===== config.mk =====
export PLATFORM = asap7
export DESIGN_NAME = ppu_palette_pixel_mux_flat
export DESIGN_NICKNAME = d
export VERILOG_FILES = /design/src/rtl/ppu_palette_pixel_mux_if.sv /design/src/rtl/ppu_palette_pixel_mux.sv /design/src/flat_wrapper.sv
export SDC_FILE = /design/constraint.sdc
export NUM_CORES = 1
export LEC_CHECK = 0
export BUFFER_PORTS_ARGS = -buffer_cell BUFx3_ASAP7_75t_R
export CAP_MARGIN = 30
export CORE_ASPECT_RATIO = 1.1
export CORE_MARGIN = 1
export CORE_UTILIZATION = 30
export CORNER = BC
export DETAILED_ROUTE_END_ITERATION = 7
export PLACE_DENSITY_LB_ADDON = 0.1
export SETUP_SLACK_MARGIN = 20.0
export SLEW_MARGIN = 20
export SYNTH_ARGS = -nofsm -noshare
export SYNTH_HDL_FRONTEND = slang
export SYNTH_SLANG_ARGS = --single-unit

===== constraint.sdc =====
# times in ps, capacitances in fF
create_clock -name clk -period 290 [get_ports clk]
set_clock_uncertainty 10 [all_clocks]
set_input_delay 14.5 -clock clk [delete_from_list [all_inputs] [get_ports clk]]
set_output_delay 14.5 -clock clk [all_outputs]
set_load 1 [all_outputs]

===== src/rtl/ppu_palette_pixel_mux_if.sv =====
`default_nettype none
// ============================================================================
// ppu_palette_pixel_mux_if : dot, sprite-channel and CPU palette-port bundle
// Revision 1.0
// ============================================================================
interface ppu_palette_pixel_mux_if #(
  parameter int NUM_SPRITES = 8,
  parameter int COLOR_W     = 6
);
  logic                     pix_valid_in;
  logic [1:0]               bg_pixel;
  logic [1:0]               bg_palette;
  logic [2*NUM_SPRITES-1:0] spr_pixel;
  logic [2*NUM_SPRITES-1:0] spr_palette;
  logic [NUM_SPRITES-1:0]   spr_behind;
  logic                     spr0_present;
  logic                     clear_hit;
  logic                     greyscale;
  logic                     pal_we;
  logic [4:0]               pal_addr;
  logic [COLOR_W-1:0]       pal_wdata;
  logic [COLOR_W-1:0]       pal_rdata;
  logic                     pix_valid_out;
  logic [COLOR_W-1:0]       color_out;
  logic                     spr0_hit;

  modport master (
    output pix_valid_in, bg_pixel, bg_palette, spr_pixel, spr_palette, spr_behind,
    output spr0_present, clear_hit, greyscale, pal_we, pal_addr, pal_wdata,
    input  pal_rdata, pix_valid_out, color_out, spr0_hit
  );

  modport slave (
    input  pix_valid_in, bg_pixel, bg_palette, spr_pixel, spr_palette, spr_behind,
    input  spr0_present, clear_hit, greyscale, pal_we, pal_addr, pal_wdata,
    output pal_rdata, pix_valid_out, color_out, spr0_hit
  );
endinterface
`default_nettype wire


===== src/rtl/ppu_palette_pixel_mux.sv =====
`default_nettype none
// ============================================================================
// ppu_palette_pixel_mux : BG/sprite priority mux, 32-entry palette RAM, sprite-0 hit
// Revision 1.0 -- optional greyscale masking under PPU_PALETTE_GREYSCALE_EN
// ============================================================================
module ppu_palette_pixel_mux #(
  parameter int NUM_SPRITES = 8,
  parameter int COLOR_W     = 6
) (
  input  wire logic              clk,
  input  wire logic              rst,
  ppu_palette_pixel_mux_if.slave bus
);
  localparam int PAL_DEPTH = 32;

  logic [COLOR_W-1:0] r_pal [PAL_DEPTH];
  logic               r_s1_valid;
  logic [4:0]         r_s1_addr;
  logic               r_s1_grey;
  logic               r_valid_out;
  logic [COLOR_W-1:0] r_color;
  logic [COLOR_W-1:0] r_rdata;
  logic               r_hit;

  logic               w_sp_op;
  logic               w_sp_behind;
  logic [4:0]         w_sp_addr;
  logic               w_bg_op;
  logic [4:0]         w_bg_addr;
  logic [4:0]         w_addr;
  logic               w_hit_set;
  logic [COLOR_W-1:0] w_entry;
  logic [COLOR_W-1:0] w_lookup;

  // $3F10/$14/$18/$1C alias the backdrop entries $3F00/$04/$08/$0C.
  function automatic logic [4:0] mirror(input logic [4:0] a);
    return (a[4] && (a[1:0] == 2'b00)) ? {1'b0, a[3:0]} : a;
  endfunction

  // Scan from the lowest-priority channel up so channel 0 is the last to claim the slot.
  always_comb begin
    w_sp_op     = 1'b0;
    w_sp_behind = 1'b0;
    w_sp_addr   = '0;
    for (int i = NUM_SPRITES - 1; i >= 0; i--) begin
      if (bus.spr_pixel[2*i +: 2] != 2'b00) begin
        w_sp_op     = 1'b1;
        w_sp_behind = bus.spr_behind[i];
        w_sp_addr   = {1'b1, bus.spr_palette[2*i +: 2], bus.spr_pixel[2*i +: 2]};
      end
    end
  end

  assign w_bg_op   = (bus.bg_pixel != 2'b00);
  assign w_bg_addr = {1'b0, bus.bg_palette, bus.bg_pixel};

  always_comb begin
    w_addr = '0;
    if (w_sp_op && !(w_bg_op && w_sp_behind)) begin
      w_addr = w_sp_addr;
    end else if (w_bg_op) begin
      w_addr = w_bg_addr;
    end
  end

  assign w_hit_set = bus.pix_valid_in && bus.spr0_present &&
                     (bus.spr_pixel[1:0] != 2'b00) && w_bg_op;

  assign w_entry = r_pal[mirror(r_s1_addr)];

`ifdef PPU_PALETTE_GREYSCALE_EN
  localparam logic [COLOR_W-1:0] GREY_MASK = COLOR_W'(6'h30);
  assign w_lookup = r_s1_grey ? (w_entry & GREY_MASK) : w_entry;
`else
  logic unused_s1_grey;
  assign unused_s1_grey = r_s1_grey;
  assign w_lookup       = w_entry;
`endif

  always_ff @(posedge clk) begin
    if (rst) begin
      r_s1_valid  <= 1'b0;
      r_s1_addr   <= '0;
      r_s1_grey   <= 1'b0;
      r_valid_out <= 1'b0;
      r_color     <= '0;
      r_hit       <= 1'b0;
    end else begin
      r_s1_valid  <= bus.pix_valid_in;
      if (bus.pix_valid_in) begin
        r_s1_addr <= w_addr;
        r_s1_grey <= bus.greyscale;
      end
      r_valid_out <= r_s1_valid;
      if (r_s1_valid) begin
        r_color <= w_lookup;
      end
      if (w_hit_set) begin
        r_hit <= 1'b1;
      end else if (bus.clear_hit) begin
        r_hit <= 1'b0;
      end
    end
  end

  // Reads sample the array before this edge's write lands (read-before-write).
  always_ff @(posedge clk) begin
    if (rst) begin
      for (int i = 0; i < PAL_DEPTH; i++) begin
        r_pal[i] <= '0;
      end
      r_rdata <= '0;
    end else begin
      if (bus.pal_we) begin
        r_pal[mirror(bus.pal_addr)] <= bus.pal_wdata;
      end
      r_rdata <= r_pal[mirror(bus.pal_addr)];
    end
  end

  assign bus.pal_rdata     = r_rdata;
  assign bus.pix_valid_out = r_valid_out;
  assign bus.color_out     = r_color;
  assign bus.spr0_hit      = r_hit;

endmodule
`default_nettype wire

===== src/flat_wrapper.sv =====
// flat-port wrapper written by rule: the top's interface ports become plain ports
module ppu_palette_pixel_mux_flat 
#(
  parameter int NUM_SPRITES = 8,
  parameter int COLOR_W     = 6
)
  (clk, rst, bus_pix_valid_in, bus_bg_pixel, bus_bg_palette, bus_spr_pixel, bus_spr_palette, bus_spr_behind, bus_spr0_present, bus_clear_hit, bus_greyscale, bus_pal_we, bus_pal_addr, bus_pal_wdata, bus_pal_rdata, bus_pix_valid_out, bus_color_out, bus_spr0_hit);
  ppu_palette_pixel_mux_if #(.NUM_SPRITES(NUM_SPRITES), .COLOR_W(COLOR_W)) bus_i ();
  input  wire logic clk;
  input  wire logic rst;
  input wire logic [$bits(bus_i.pix_valid_in)-1:0] bus_pix_valid_in;
  input wire logic [$bits(bus_i.bg_pixel)-1:0] bus_bg_pixel;
  input wire logic [$bits(bus_i.bg_palette)-1:0] bus_bg_palette;
  input wire logic [$bits(bus_i.spr_pixel)-1:0] bus_spr_pixel;
  input wire logic [$bits(bus_i.spr_palette)-1:0] bus_spr_palette;
  input wire logic [$bits(bus_i.spr_behind)-1:0] bus_spr_behind;
  input wire logic [$bits(bus_i.spr0_present)-1:0] bus_spr0_present;
  input wire logic [$bits(bus_i.clear_hit)-1:0] bus_clear_hit;
  input wire logic [$bits(bus_i.greyscale)-1:0] bus_greyscale;
  input wire logic [$bits(bus_i.pal_we)-1:0] bus_pal_we;
  input wire logic [$bits(bus_i.pal_addr)-1:0] bus_pal_addr;
  input wire logic [$bits(bus_i.pal_wdata)-1:0] bus_pal_wdata;
  output wire logic [$bits(bus_i.pal_rdata)-1:0] bus_pal_rdata;
  output wire logic [$bits(bus_i.pix_valid_out)-1:0] bus_pix_valid_out;
  output wire logic [$bits(bus_i.color_out)-1:0] bus_color_out;
  output wire logic [$bits(bus_i.spr0_hit)-1:0] bus_spr0_hit;
  assign bus_i.pix_valid_in = bus_pix_valid_in;
  assign bus_i.bg_pixel = bus_bg_pixel;
  assign bus_i.bg_palette = bus_bg_palette;
  assign bus_i.spr_pixel = bus_spr_pixel;
  assign bus_i.spr_palette = bus_spr_palette;
  assign bus_i.spr_behind = bus_spr_behind;
  assign bus_i.spr0_present = bus_spr0_present;
  assign bus_i.clear_hit = bus_clear_hit;
  assign bus_i.greyscale = bus_greyscale;
  assign bus_i.pal_we = bus_pal_we;
  assign bus_i.pal_addr = bus_pal_addr;
  assign bus_i.pal_wdata = bus_pal_wdata;
  assign bus_pal_rdata = bus_i.pal_rdata;
  assign bus_pix_valid_out = bus_i.pix_valid_out;
  assign bus_color_out = bus_i.color_out;
  assign bus_spr0_hit = bus_i.spr0_hit;
  ppu_palette_pixel_mux #(.NUM_SPRITES(NUM_SPRITES), .COLOR_W(COLOR_W)) u_core (.clk(clk), .rst(rst), .bus(bus_i));
endmodule

Word-level counts from Yosys, hierarchy flattened:

Memory sizes are Yosys's and may differ from the RTL's. A register that Yosys moved wholly into a read port is not among the register bits.
Cells that the tools add are included.

* logic and storage cells: 64
* memory bits (writable): 192
* memories: 1
* output and inout bits: 14
* ROM bits: 0
* input port bits: 62
* latch bits: 0
* bits in registers: 8

Memories
* u_core.r_pal: words 32, width 6, rd ports 2, clocked after Yosys merged registers in 2, wr ports 32, line ppu_palette_pixel_mux.sv:16 `logic [COLOR_W-1:0] r_pal [PAL_DEPTH];`

* eq/ne operators: 0
* div/mod/pow operators: 0
* add/sub/neg operators: 0
* shifts and indexed selects: 0
* bitwise gates (word level): 0
* multiplexer cells: 38
* $lt $le $gt $ge: 0
* $mul: 0
* reduce and logical (&&, ||, !) cells: 21

Operators by type and width (count)
* $mux W5: 12
* $mux W1: 24
* $reduce_bool A2 Y1: 10
* $logic_and A1 B1 Y1: 7
* $mux W6: 1
* $reduce_or A6 Y1: 1
* $logic_not A2 Y1: 2
* $mux W4: 1
* $logic_not A1 Y1: 1

Longest topological paths before layout:

Gate-level depths: netlist of the first run.

* depth in word-level cells: 13
* mapped depth: 9
* mapped depth without buffers: 7

Worst setup path after synthesis of the first run:

No wires, ideal clock.

* path type: register to register
* start: register u_core.r_s1_addr[0]
* end: register u_core.r_color[5] (netlist: u_core.bus.color_out[5]), read port of u_core.r_pal
* setup time: 15.2 ps
* cell stages (with the launch flop): 9
* arrival: 193.5 ps
* period minus slack after synthesis: 218.7 ps
* slack: 71.3 ps
* data required time: 264.8 ps
* path through: DFFHQNx1 > BUFx6f > BUFx6f > BUFx6f > AOI21x1 > AND2x2 > OA211x2 > AOI21x1 > AND3x2

* longest elaborated chain between the ends: 3

RTL lines
* from (decl): line ppu_palette_pixel_mux.sv:18 `logic [4:0] r_s1_addr;`
* from (signal assigned): line ppu_palette_pixel_mux.sv:91 `r_s1_addr <= w_addr;`
* $logic_not A2 Y1: line ppu_palette_pixel_mux.sv:37 `return (a[4] && (a[1:0] == 2'b00)) ? {1'b0, a[3:0]} : a;`
* $logic_and A1 B1 Y1: line ppu_palette_pixel_mux.sv:37
* $mux W5 (*): line ppu_palette_pixel_mux.sv:37
* to (decl): line ppu_palette_pixel_mux.sv:21 `logic [COLOR_W-1:0] r_color;`

Every way passes the cells marked *; elsewhere a longest branch is shown, timed or not.
A chain may end at the register's enable or synchronous reset.

Worst setup path in the final report of the first run:

Same ends and word-level chain as after synthesis.

==> impl_metrics.json, run 1 <==
{
  "m4_length_um": 304,
  "rsz0062_at_grt": "false",
  "drt-initial-drc-count": 399,
  "top_layer_used": "M5",
  "wl_m2_um": 2150,
  "clockBufferDepth": 2,
  "antenna_cells": 0,
  "final_cell_mix": "221 x OA21x2, 187 x DFFHQNx1, 159 x OAI21x1",
  "synth_xor_area_share_pct": 0,
  "place.gp.congestion": 0.593,
  "portBuffers": 74,
  "grt_pass1_vias": 11365,
  "synth_comb_area_leader": "compound AO/OA/AOI/OAI gates",
  "pwr-share-comb_pct": 17.0,
  "crit_slowest_cell": "DFFHQNx2",
  "period_share_pct": 87.4,
  "clk_pin_slew_ps": 13,
  "cap_violations": 0,
  "pin_count": 76,
  "end_kind": "flip-flop",
  "hold_path.class": "input port to flip-flop",
  "path_buf_inv": 1,
  "syn_inst": 1340,
  "synth_area_um2": 166,
  "die_w_um": 24.5,
  "finalHoldViolCount": 7,
  "dr.pass1.iters": 6,
  "cts_tree": "done",
  "synth_fa_ha_area_share_pct": 0,
  "place.detailed.hpwl_um": 3480,
  "synth-compound-area-share_pct": 44.1,
  "grt_max_degree": 65,
  "grt_first_pass_wirelength_um": 7360,
  "cts_buffers": 17,
  "syn_nets": 1402,
  "synth_cell_types": 31,
  "syn_to_final_growth_pct": 11.0,
  "max_stage_delay_ps": 53,
  "dpl.cell_count": 1516,
  "finalInstanceArea_um2": 185,
  "hold_slack_ps": -2.27,
  "coreArea_um2": 551,
  "placed_area_um2": 173,
  "critical_path_arrival_ps": 294,
  "final_common_cell": "OA21x2",
  "slew_headroom_pct": 31.5,
  "cellPowerDensity_nw_per_um2": 14100,
  "avgSynthCellArea_um2": 0.124,
  "crit_type": "flip-flop to flip-flop",
  "ys_seq_area_share_pct": 33.0,
  "root_buffer": "BUFx8",
  "max_freq_mhz": 3950,
  "p_leak_nw": 126,
  "initial_core_util_pct": 30.2,
  "p_seq_share_pct": 39.4,
  "p_int_mw": 1.92,
  "setup_viol": 0,
  "routed_wl_um": 5170,
  "status": "finished, violations left",
  "overflow": 0,
  "dieArea_um2": 653,
  "drive_gt1_share_pct": 42.5,
  "switching_power_mw": 0.695,
  "critical_path_required_ps": 331,
  "clock_sinks": 188,
  "irDropWorstVdd_v": 0.00527,
  "routedWlPerCell_um": 3.21,
  "n_fill_cell": 2659,
  "drcViolationCount": 0,
  "ys_warn_count": 1,
  "finalCriticalPeriod_ps": 253,
  "rows": 91,
  "grt_usage_pct": 9.68,
  "clk_latency_ps": 78,
  "wl_m3_um": 2650,
  "yosys.area_share.simple_pct": 13.7,
  "swShare_pct": 26.6,
  "ctsResizeCount": 0,
  "final_cell_count_no_fill": 1610,
  "htree_levels": 4,
  "failed_checks": "hold timing",
  "tightest_slew_ps": 219,
  "crit_fanout": 14,
  "synth_seq_cells": 188,
  "cp_cell_sequence": "NOR2x1, BUFx6f, AO21x1, OR2x2, OA21x2, OA211x2, AOI21x1, AND3x2",
  "post_drt_via_cell_ratio": 8.12,
  "drv_slew": 0,
  "nets": 1477,
  "die_height_um": 26.7,
  "timing.setup.tns_ps": 0,
  "ant_nets": 0,
  "clock_power_share_pct": 43.6,
  "cp-start-kind": "flip-flop",
  "path_delay_family": "simple AND/OR/NAND/NOR gates",
  "vias": 13069
}
final timing paths:
kind / slack, ps / start / cells past startpoint / to
hold reg to reg: 36 / u_core.r_pal[13][3] / 2 / u_core.r_pal[13][3]
hold / removal: -2 / bus_pal_wdata[2] / 4 / u_core.r_pal[5][2]
setup / recovery: 37 / u_core.r_s1_addr[0] / 8 / u_core.bus.color_out[5]
setup reg to reg: 37 / u_core.r_s1_addr[0] / 8 / u_core.bus.color_out[5]
layer usage:
metal  global-route usage (%)  vias to the layer above
M4                       2.64                       48
M2                       22.1                     7528
M3                       20.5                      559
M7                          0                        -
M5                       1.54                        0
M1                          -                     4934
M6                          0                        0
power by group through the flow:
stage | clock (mW) | sequential, mW | combinational (mW)
3_5_place_dp | 0 | 1.06 | 0.422
5_1_grt | 1.18 | 1.03 | 0.462
3_3_place_gp | 0 | 1.06 | 0.422
6_report | 1.14 | 1.03 | 0.443
4_1_cts | 1.15 | 1.03 | 0.443
2_1_floorplan | 0 | 1.06 | 0.338
sequential cells by signal, summed over array words and instances (netlist names):
name and flops:
u_core.bus.pix_valid_out 1, u_core.r_pal 168, u_core.bus.pal_rdata 6, u_core.r_s1_valid 1
u_core.r_s1_addr 5, u_core.bus.spr0_hit 1, u_core.bus.color_out 6
logic make-up after synthesis:
kind of cell	Yosys count
AO/OA/AOI/OAI	658
buffers and inverters	239
flip-flops	188
AND/OR/NAND/NOR	255
repair_timing:
action / 4_1_cts / 5_1_grt
endpoints found under the hold margin: 176 / 2
hold buffers: 59 / 3
setup buffers: 0 / 0
tightest hold or removal path, cell delays in order:
cell and delay (ps):
BUFx2 11, BUFx2 12, BUFx3 19, OA21x2 24
stage by stage:
| stage | worst slack [ps] | total power, mW | util (%) |
|---|---|---|---|
| after floorplan | 71.3 | 1.39 | - |
| after global placement | 41.9 | 1.48 | 31.4 |
| after detailed placement | 40.1 | 1.48 | 31.4 |
| after CTS | 42.2 | 2.62 | 33.5 |
| after global routing | 33.2 | 2.67 | 33.5 |
| final | 36.6 | 2.61 | 33.5 |
Yosys cell counts:
cell      count  area share, %
OA21x2      221             14
DFFHQNx1    188             33
OAI21x1     159             11
NAND2x1     126            6.6
OA211x2     114            8.0
INVx1       102            2.7
BUFx2        94            4.1
AO21x1       71            3.7
AND2x2       35            1.8
AO221x1      33            2.9
BUFx3        31            1.6
NOR2x1       27            1.4
OR3x1        24            1.3
AO32x1       21            1.5
OAI22x1      19            1.7
AND3x1       14           0.74
AO22x1       14            1.1
OR4x1         9           0.55
OR2x2         8           0.42
AND4x1        5           0.31
BUFx4f        5           0.35
AOI21x1       4           0.28
BUFx6f        4           0.35
OR5x1         3           0.21
AOI211x1      2           0.21
INVx3         2          0.088
AND3x2        1          0.061
INVx2         1          0.035
NAND2x2       1          0.088
NAND3x1       1          0.096
OR2x6         1           0.11
final cells by class:
| type | count | area [um2] | share of cell area, % |
|---|---|---|---|
| Clock buffer | 25 | 6.95 | 3.77 |
| Inverter | 105 | 4.67 | 2.53 |
| Timing Repair Buffer | 190 | 16.3 | 8.80 |
| Multi-Input combinational cell | 913 | 96.1 | 52.0 |
| Tap cell | 182 | 5.31 | 2.87 |
| Sequential cell | 188 | 54.8 | 29.7 |
| Clock inverter | 7 | 0.539 | 0.292 |
Power figures use the tool's default switching activity.
==> run 2: changes to the inputs <==
--- a/config.mk
+++ b/config.mk
@@ -5,6 +5,7 @@
 export SDC_FILE = /design/constraint.sdc
 export NUM_CORES = 1
 export LEC_CHECK = 0
+export ABC_AREA = 1
 export BUFFER_PORTS_ARGS = -buffer_cell BUFx3_ASAP7_75t_R
 export CAP_MARGIN = 30
 export CORE_ASPECT_RATIO = 1.1
==> run 2 against run 1 <==
  * The flow now finishes without violations
  * Sequential share of layout area increased by 2.2 points
  * Critical path depth increased by 1
  * Flip-flop and latch count is the same
  * Worst hold slack gained 5.5 ps
  * Synthesized area is 7.8% lower
  * Cell area fell by 7.0%
  * Routed wire length decreased by 5.2%
  * Combinational power decreased by 15%
  * First-iteration DRC count down 10%
  * Die area down 7.2%
  * Critical path type unchanged
  * Synthesized cell count fell by 7.7%
==> impl_metrics.json, run 2 <==
{
  "netlist_top_cells_area": "DFFHQNx1 36%, AO32x1 11%, AO21x1 7.6%",
  "grt_usage_pct": 9.66,
  "ys_warn_count": 1,
  "synth.most_common_cell": "INVx1",
  "synth_top_area_share_pct": 35.7,
  "largest_reg_flops": 168,
  "status": "finished clean",
  "syn_inst": 1237,
  "clock_sinks": 188,
  "syn_nets": 1299,
  "synth_area_leader_cell": "DFFHQNx1",
  "cts_buffers": 17,
  "htree_levels": 4,
  "p_leak_nw": 107,
  "critical_path_arrival_ps": 286,
  "swShare_pct": 26.9,
  "critical_path_required_ps": 335,
  "die_height_um": 25.7,
  "hold_path.class": "input port to flip-flop",
  "dieArea_um2": 606,
  "max_freq_mhz": 4160,
  "finalInstanceArea_um2": 172,
  "switching_power_mw": 0.668,
  "routedWlPerCell_um": 3.23,
  "drcViolationCount": 0,
  "cellPowerDensity_nw_per_um2": 14500,
  "syn_to_final_growth_pct": 12.0,
  "synth_seq_cells": 188,
  "final_cell_count_no_fill": 1515,
  "grt_max_degree": 41,
  "drt-initial-drc-count": 359,
  "nets": 1390,
  "p_seq_share_pct": 40.4,
  "die_w_um": 23.6,
  "finalHoldViolCount": 0,
  "top_register": "u_core.r_pal",
  "vias": 12477,
  "ys_seq_area_share_pct": 35.7,
  "grt_first_pass_wirelength_um": 6970,
  "synth_area_um2": 153,
  "cp-start-kind": "flip-flop",
  "cts_tree": "done",
  "crit_top_cell": "AO21x1",
  "ant_nets": 0,
  "place.detailed.hpwl_um": 3220,
  "rows": 87,
  "final_common_cell": "INVx1",
  "setup_viol": 0,
  "pwr-share-comb_pct": 15.1,
  "placed_area_um2": 159,
  "portBuffers": 74,
  "finalCriticalPeriod_ps": 241,
  "crit_fanout": 14,
  "final_cell_mix": "229 x INVx1, 187 x DFFHQNx1, 144 x AO32x1",
  "yosys-top-cells-count": "229 x INVx1, 188 x DFFHQNx1, 144 x AO32x1, 134 x AO21x1, 75 x AO22x1",
  "end_kind": "flip-flop",
  "p_int_mw": 1.82,
  "dpl.cell_count": 1412,
  "synth_cell_types": 33,
  "tightest_slew_ps": 122,
  "irDropWorstVdd_v": 0.00764,
  "initial_core_util_pct": 30.4,
  "clock_power_share_pct": 44.4,
  "clockBufferDepth": 2,
  "cp_cell_sequence": "INVx2, BUFx6f, AO21x1, AO21x1, AO21x1, NAND2x1, AO21x1, AND2x2, OA21x2",
  "async_reset_ff_share_pct": 0,
  "cap_violations": 0,
  "routed_wl_um": 4900,
  "clk_pin_slew_ps": 11,
  "crit_slowest_cell": "DFFHQNx1",
  "drv_slew": 0,
  "overflow": 0,
  "timing.setup.tns_ps": 0,
  "dr.pass1.iters": 6,
  "post_drt_via_cell_ratio": 8.24,
  "max_stage_delay_ps": 54,
  "avgSynthCellArea_um2": 0.124,
  "period_share_pct": 83.0,
  "pin_count": 76,
  "clk_latency_ps": 65,
  "place.gp.congestion": 0.571,
  "slew_headroom_pct": 61.7,
  "grt_pass1_vias": 10977,
  "n_fill_cell": 2459,
  "rsz0062_at_grt": "false",
  "crit_type": "flip-flop to flip-flop",
  "antenna_cells": 0,
  "synth_top_flop_cell": "DFFHQNx1",
  "drive_gt1_share_pct": 26.4,
  "coreArea_um2": 505,
  "root_buffer": "BUFx8"
}
## run 2: cell count changes after synthesis, moves of 26 or more
| cell | change |
|---|---|
| OA21x2 | -164 |
| INVx1 | +127 |
| OAI21x1 | -125 |
| AO32x1 | +123 |
| OA211x2 | -102 |
| NAND2x1 | -88 |
| AOI21x1 | +64 |
| AO21x1 | +63 |
| AO22x1 | +61 |
| BUFx2 | -26 |
## run 2: final cells by class
type / instances / area, um2 / share of cell area [%]
sequential: 188 / 54.8 / 31.9
clock inverter: 6 / 0.554 / 0.323
timing repair buffer: 187 / 16.0 / 9.30
clock buffer: 26 / 6.74 / 3.92
multi-input combinational: 694 / 77.9 / 45.3
inverter: 240 / 10.7 / 6.24
tap: 174 / 5.07 / 2.95
## run 2: path summary, 6_finish.rpt
check | startpoint | to | slack (ps) | depth (start not counted)
setup / recovery | u_core.r_s1_addr[1] | u_core.bus.color_out[5] | 49 | 9
hold / removal | bus_pal_addr[3] | u_core.bus.pal_rdata[4] | 3 | 4
setup reg to reg | u_core.r_s1_addr[1] | u_core.bus.color_out[5] | 49 | 9
hold reg to reg | u_core.r_pal[29][4] | u_core.r_pal[29][4] | 35 | 2
## run 2: metal layers
| layer | vias to the layer above | GRT usage [%] | wire length [um] |
|---|---|---|---|
| M4 | 99 | 2.74 | 326 |
| M1 | 4642 | - | - |
| M2 | 7104 | 21.9 | 1980 |
| M6 | 0 | 0 | 0 |
| M5 | 0 | 2.32 | 141 |
| M7 | - | 0 | 0 |
| M3 | 632 | 19.9 | 2460 |
## run 2: what timing repair did
action,in CTS,in global routing
endpoints found under the hold margin,180,0
resized for setup,0,0
hold buffers,71,0
setup buffers,0,0
## run 2: through the flow
stage	hold WS, ps	util, %	setup WS [ps]	power, mW
final	3.20	34.0	49.4	2.49
after floorplan	14.2	-	87.9	1.31
after CTS	0.152	34.0	48.8	2.50
after global placement	25.9	31.6	48.0	1.39
after detailed placement	26.4	31.6	45.9	1.39
after global routing	0.828	34.0	41.8	2.55
## run 2: cells by family after synthesis
group           share of synthesized area (%)
flops                                    35.7
simple gates                             7.02
compound gates                           43.7
buf+inv                                  13.5
## run 2: worst max-delay path: cells and delay by family, from the launching register on
kind | cells | cell delay [ps]
AO/OA/AOI/OAI | 5 | 82
flip-flops | 1 | 54
buffers and inverters | 2 | 49
AND/OR/NAND/NOR | 2 | 26
## run 2: power groups by stage
stage | clock network, mW | registers, mW | logic, mW
floorplan | 0 | 1.03 | 0.274
finish | 1.10 | 1.00 | 0.376
detailed placement | 0 | 1.03 | 0.352
global placement | 0 | 1.03 | 0.352
CTS | 1.12 | 1.01 | 0.377
global route | 1.15 | 1.00 | 0.393
